## src/rtl/guess_entry_n.sv

```systemverilog
// Player-2 guess entry for the spy guessing game: serial key entry, submit, compare, win/lose tracking.
// Optional macro GUESS_HINT_EN adds higher/lower hints after a wrong submission.
module guess_entry_n #(
   parameter int WIDTH     = 20,
   parameter int MAX_TRIES = 3,
   localparam int CW = $clog2(WIDTH + 1),
   localparam int TW = $clog2(MAX_TRIES + 1)
) (
   input  logic             clock,
   input  logic             resetn,
   input  logic             user_input,
   input  logic             next_input,
   input  logic             done_input,
   input  logic [WIDTH-1:0] player1_value,
   output logic [WIDTH-1:0] q,
   output logic [CW-1:0]    bit_count,
   output logic [TW-1:0]    tries_left,
   output logic             correct,
   output logic             game_over,
   output logic             hint_hi,
   output logic             hint_lo
);

   typedef enum logic [1:0] {ENTER, CHECK, WIN, LOSE} state_t;

   state_t           state, state_n;
   logic [WIDTH-1:0] q_n;
   logic [CW-1:0]    count_n;
   logic [TW-1:0]    tries_n;
   logic             correct_n, over_n;
   logic             prev_next, prev_done;
   logic             press_next, press_done;

   // Keys are active-low; a press is a high-to-low transition so a held key counts once.
   assign press_next = prev_next & ~next_input;
   assign press_done = prev_done & ~done_input;

   always_ff @(posedge clock) begin
      if (!resetn) begin
         state      <= ENTER;
         q          <= '0;
         bit_count  <= '0;
         tries_left <= TW'(MAX_TRIES);
         correct    <= 1'b0;
         game_over  <= 1'b0;
         prev_next  <= 1'b1;
         prev_done  <= 1'b1;
      end else begin
         state      <= state_n;
         q          <= q_n;
         bit_count  <= count_n;
         tries_left <= tries_n;
         correct    <= correct_n;
         game_over  <= over_n;
         prev_next  <= next_input;
         prev_done  <= done_input;
      end
   end

   always_comb begin
      state_n   = state;
      q_n       = q;
      count_n   = bit_count;
      tries_n   = tries_left;
      correct_n = correct;
      over_n    = game_over;
      unique case (state)
         ENTER: begin
            // A done press swallows any simultaneous next press.
            if (press_done) begin
               if (bit_count != '0) state_n = CHECK;
            end else if (press_next && bit_count < CW'(WIDTH)) begin
               q_n     = {q[WIDTH-2:0], ~user_input};
               count_n = bit_count + 1'b1;
            end
         end
         CHECK: begin
            if (q == player1_value) begin
               state_n   = WIN;
               correct_n = 1'b1;
               over_n    = 1'b1;
            end else begin
               if (tries_left != '0) tries_n = tries_left - 1'b1;
               q_n     = '0;
               count_n = '0;
               if (tries_n == '0) begin
                  state_n = LOSE;
                  over_n  = 1'b1;
               end else begin
                  state_n = ENTER;
               end
            end
         end
         WIN: ;
         LOSE: ;
      endcase
   end

`ifdef GUESS_HINT_EN
   logic hint_hi_r, hint_lo_r;

   // Every CHECK refreshes the hints; a correct guess leaves both clear.
   always_ff @(posedge clock) begin
      if (!resetn) begin
         hint_hi_r <= 1'b0;
         hint_lo_r <= 1'b0;
      end else if (state == CHECK) begin
         hint_hi_r <= (q > player1_value);
         hint_lo_r <= (q < player1_value);
      end
   end

   assign hint_hi = hint_hi_r;
   assign hint_lo = hint_lo_r;
`else
   assign hint_hi = 1'b0;
   assign hint_lo = 1'b0;
`endif

endmodule
```

## config.mk

```make
export PLATFORM = asap7
export DESIGN_NAME = guess_entry_n
export DESIGN_NICKNAME = d
export VERILOG_FILES = /design/src/rtl/guess_entry_n.sv
export SDC_FILE = /design/constraint.sdc
export NUM_CORES = 1
export LEC_CHECK = 0
export ABC_CLOCK_PERIOD_IN_PS = 260
export BUFFER_PORTS_ARGS = -buffer_cell BUFx2_ASAP7_75t_R
export CAP_MARGIN = 20
export CORE_MARGIN = 0.75
export CORE_UTILIZATION = 29
export CORNER = BC
export CTS_BUF_LIST = BUFx2_ASAP7_75t_R BUFx4_ASAP7_75t_R BUFx8_ASAP7_75t_R
export DETAILED_ROUTE_END_ITERATION = 8
export MAX_ROUTING_LAYER = M5
export SLEW_MARGIN = 10
export SYNTH_ARGS = -nofsm -noshare
export SYNTH_HDL_FRONTEND = slang
export SYNTH_SLANG_ARGS = --single-unit
```

## constraint.sdc

```tcl
# times in ps, capacitances in fF
create_clock -name clock -period 260 [get_ports clock]
set_clock_uncertainty 10 [all_clocks]
set_input_delay 78 -clock clock [delete_from_list [all_inputs] [get_ports clock]]
set_output_delay 78 -clock clock [all_outputs]
set_load 2 [all_outputs]
```

==> qor.yml <==
status: "finished, final reports clean"
power_frac_clock_pct: 29.2
async_flop_share_pct: 0
setup_violations: 0
relSlewSlack_pct: 60.4
placed_area_um2: 36.6
via_per_inst: 6.58
required_ps: 172
diodes: 0
crit_type: "flop to output port"
switching_share_pct: 30.1
use_m4_pct: 1.76
grt_start_max_net_pins: 28
min_path_cells: 1
internal_power_w: 0.000251
drc_errors: 0
nets: 329
cts_tree: "built"
cts_setup_buffers: 0
p_seq_share_pct: 54.5
grtUsagem3_pct: 11.6
crit_path_start_kind: "flop"
ctsResizeCount: 0
path_clk_slew_ps: 26
timing.rr.end: "q[19]$_SDFFE_PN0P_"
maxCapViolCount: 0
dp_hpwl_um: 516
core_area_um2: 107
die_area_um2: 143
wire_per_inst_um: 1.88
worstSetupEndpointType: "output port"
hold_class: "flop to flop"
vias: 2507
cts_buffers: 5
finish.instance_area_um2: 37.2
ys.flop_type: "DFFHQNx1"
cts.path.max_buffers: 2
setup_tns_ps: 0
die_h_um: 11.9
syn_inst: 256
busiest_layer: "M2"
use_m2_pct: 14.6
drtIter0Drc: 55
postCtsHoldBufs: 0
htree_levels: 2
worst_slew_pin_slew_ps: 127
overflow: 0
hp-start: "bit_count[4]$_SDFFE_PN0P_"
fin_crit_ps: 223
start_util_pct: 29.6
drtAntennaViolNets: 0
final_core_util_pct: 34.8
layout_commonest_cell: "BUFx2"
syn_avg_cell_area_um2: 0.124
place_congestion: 0.616
grt_pass1_vias: 2317
ir_drop_mv: 2.35
critPathMaxFanout: 7
clk_latency_ps: 39
arrival_ps: 135
cellLeakagePower_nw: 26.2
netlist-cell-type-count: 30
synthToLayoutAreaGrowth_pct: 17.6
p_sw_w: 0.000108
maxSlewViolCount: 0
finalPower_w: 0.000360
grt_pass1_wl_um: 1110
p_comb_share_pct: 16.2
power_density_nw_per_um2: 9660
cts-root-buf: "BUFx2"
yosysSeqAreaShare_pct: 30.4
rsz0062_at_grt: "false"
firstDrtPassIters: 4
syn_area_um2: 31.6
ys_ff_latch: 33
r2r_cells: 4
io_pins: 56
layout_common_cells: "58 x BUFx2, 34 x INVx1, 33 x DFFHQNx1"
num_rows: 38
die_w_um: 11.9
reg2reg_setup_slack_ps: 39
r2r_start: "state[1]$_SDFFE_PN0P_"
max_freq_mhz: 4490
layout-drive-gt1-share_pct: 44.3
startpoint: "bit_count[2]$_SDFFE_PN0P_"
wirelength_um: 718
clkSinkCount: 33
finalHoldViolCount: 0
ys.warnings.count: 1
grt_usage_pct: 8.04
period_share_pct: 85.6
holdPathEnd: "bit_count[4]$_SDFFE_PN0P_"
placement.io_buffers: 53
-- registers in the layout, indices dropped and copies added (netlist names) --
name,cells
q,20
bit_count,5
state,2
tries_left,2
correct,1
game_over,1
prev_done,1
prev_next,1
-- critical path: stages (launching register included) --
cell and delay (ps):
DFFHQNx1 55, INVx1 21, BUFx2 19
-- routing by layer --
metal	vias up	share of wire [%]	wire [µm]
M7	-	0	0
M1	985	-	-
M2	1331	40	285
M4	35	8.5	61
M3	156	46	333
M5	0	5.2	37
M6	0	0	0
-- cell usage after synthesis (5+ instances only) --
library cell / number / share of area (%)
BUFx6f: 6 / 2.8
DFFHQNx1: 33 / 30
XOR2x1: 16 / 8.8
OR3x1: 6 / 1.7
BUFx2: 13 / 3.0
AO21x1: 26 / 7.2
AND5x1: 5 / 1.8
INVx1: 34 / 4.7
NAND2x1: 5 / 1.4
OA211x2: 20 / 7.4
AND2x2: 7 / 1.9
OA21x2: 30 / 9.7
AND4x1: 27 / 8.7
-- layout make-up --
type	instances	area (µm²)
inverter	35	1.57
tie	2	0.0875
tap	76	2.22
clock buffer	5	0.365
timing repair buffer	60	4.65
fill	537	69.7
sequential	33	9.62
clock inverter	3	0.204
multi-input combinational	167	18.5
-- how the worst max path moves through the flow --
stage                         end  slack [ps]  cells past startpoint
3_3_place_gp    q[4]$_SDFFE_PN0P_          11                      6
4_1_cts              bit_count[2]          36                      2
6_report             bit_count[2]          37                      2
2_1_floorplan  q[10]$_SDFFE_PN0P_          30                      6
5_1_grt              bit_count[2]          30                      2
3_5_place_dp    q[8]$_SDFFE_PN0P_          12                      6
-- kinds of logic (layout without fill, tap and decap cells) --
group           count (synthesis)  in the layout  share of synthesized area, %
buf+inv                        55            103                          11.0
flops                          33             33                          30.4
compound gates                 81             81                          26.4
other cells                     1              2                         0.138
xor+xnor                       20             20                          10.9
simple gates                   66             66                          21.2
-- power by group through the flow --
stage                     combinational [W]  clock (W)  sequential, W
after global placement            0.0000583          0       0.000204
after detailed placement          0.0000585          0       0.000204
after floorplan                   0.0000447          0       0.000203
final                             0.0000584   0.000105       0.000196
after global routing              0.0000610   0.000112       0.000196
after CTS                         0.0000586   0.000107       0.000196
-- per-stage QoR --
step           instances  setup slack, ps  hold WS [ps]
2_1_floorplan        257             30.4          30.0
3_3_place_gp         373             11.2          32.1
3_5_place_dp         373             12.2          32.2
4_1_cts              381             36.5          33.3
5_1_grt              381             29.8          36.4
6_report             381             37.4          32.9
(Power assumes the default switching activity.)
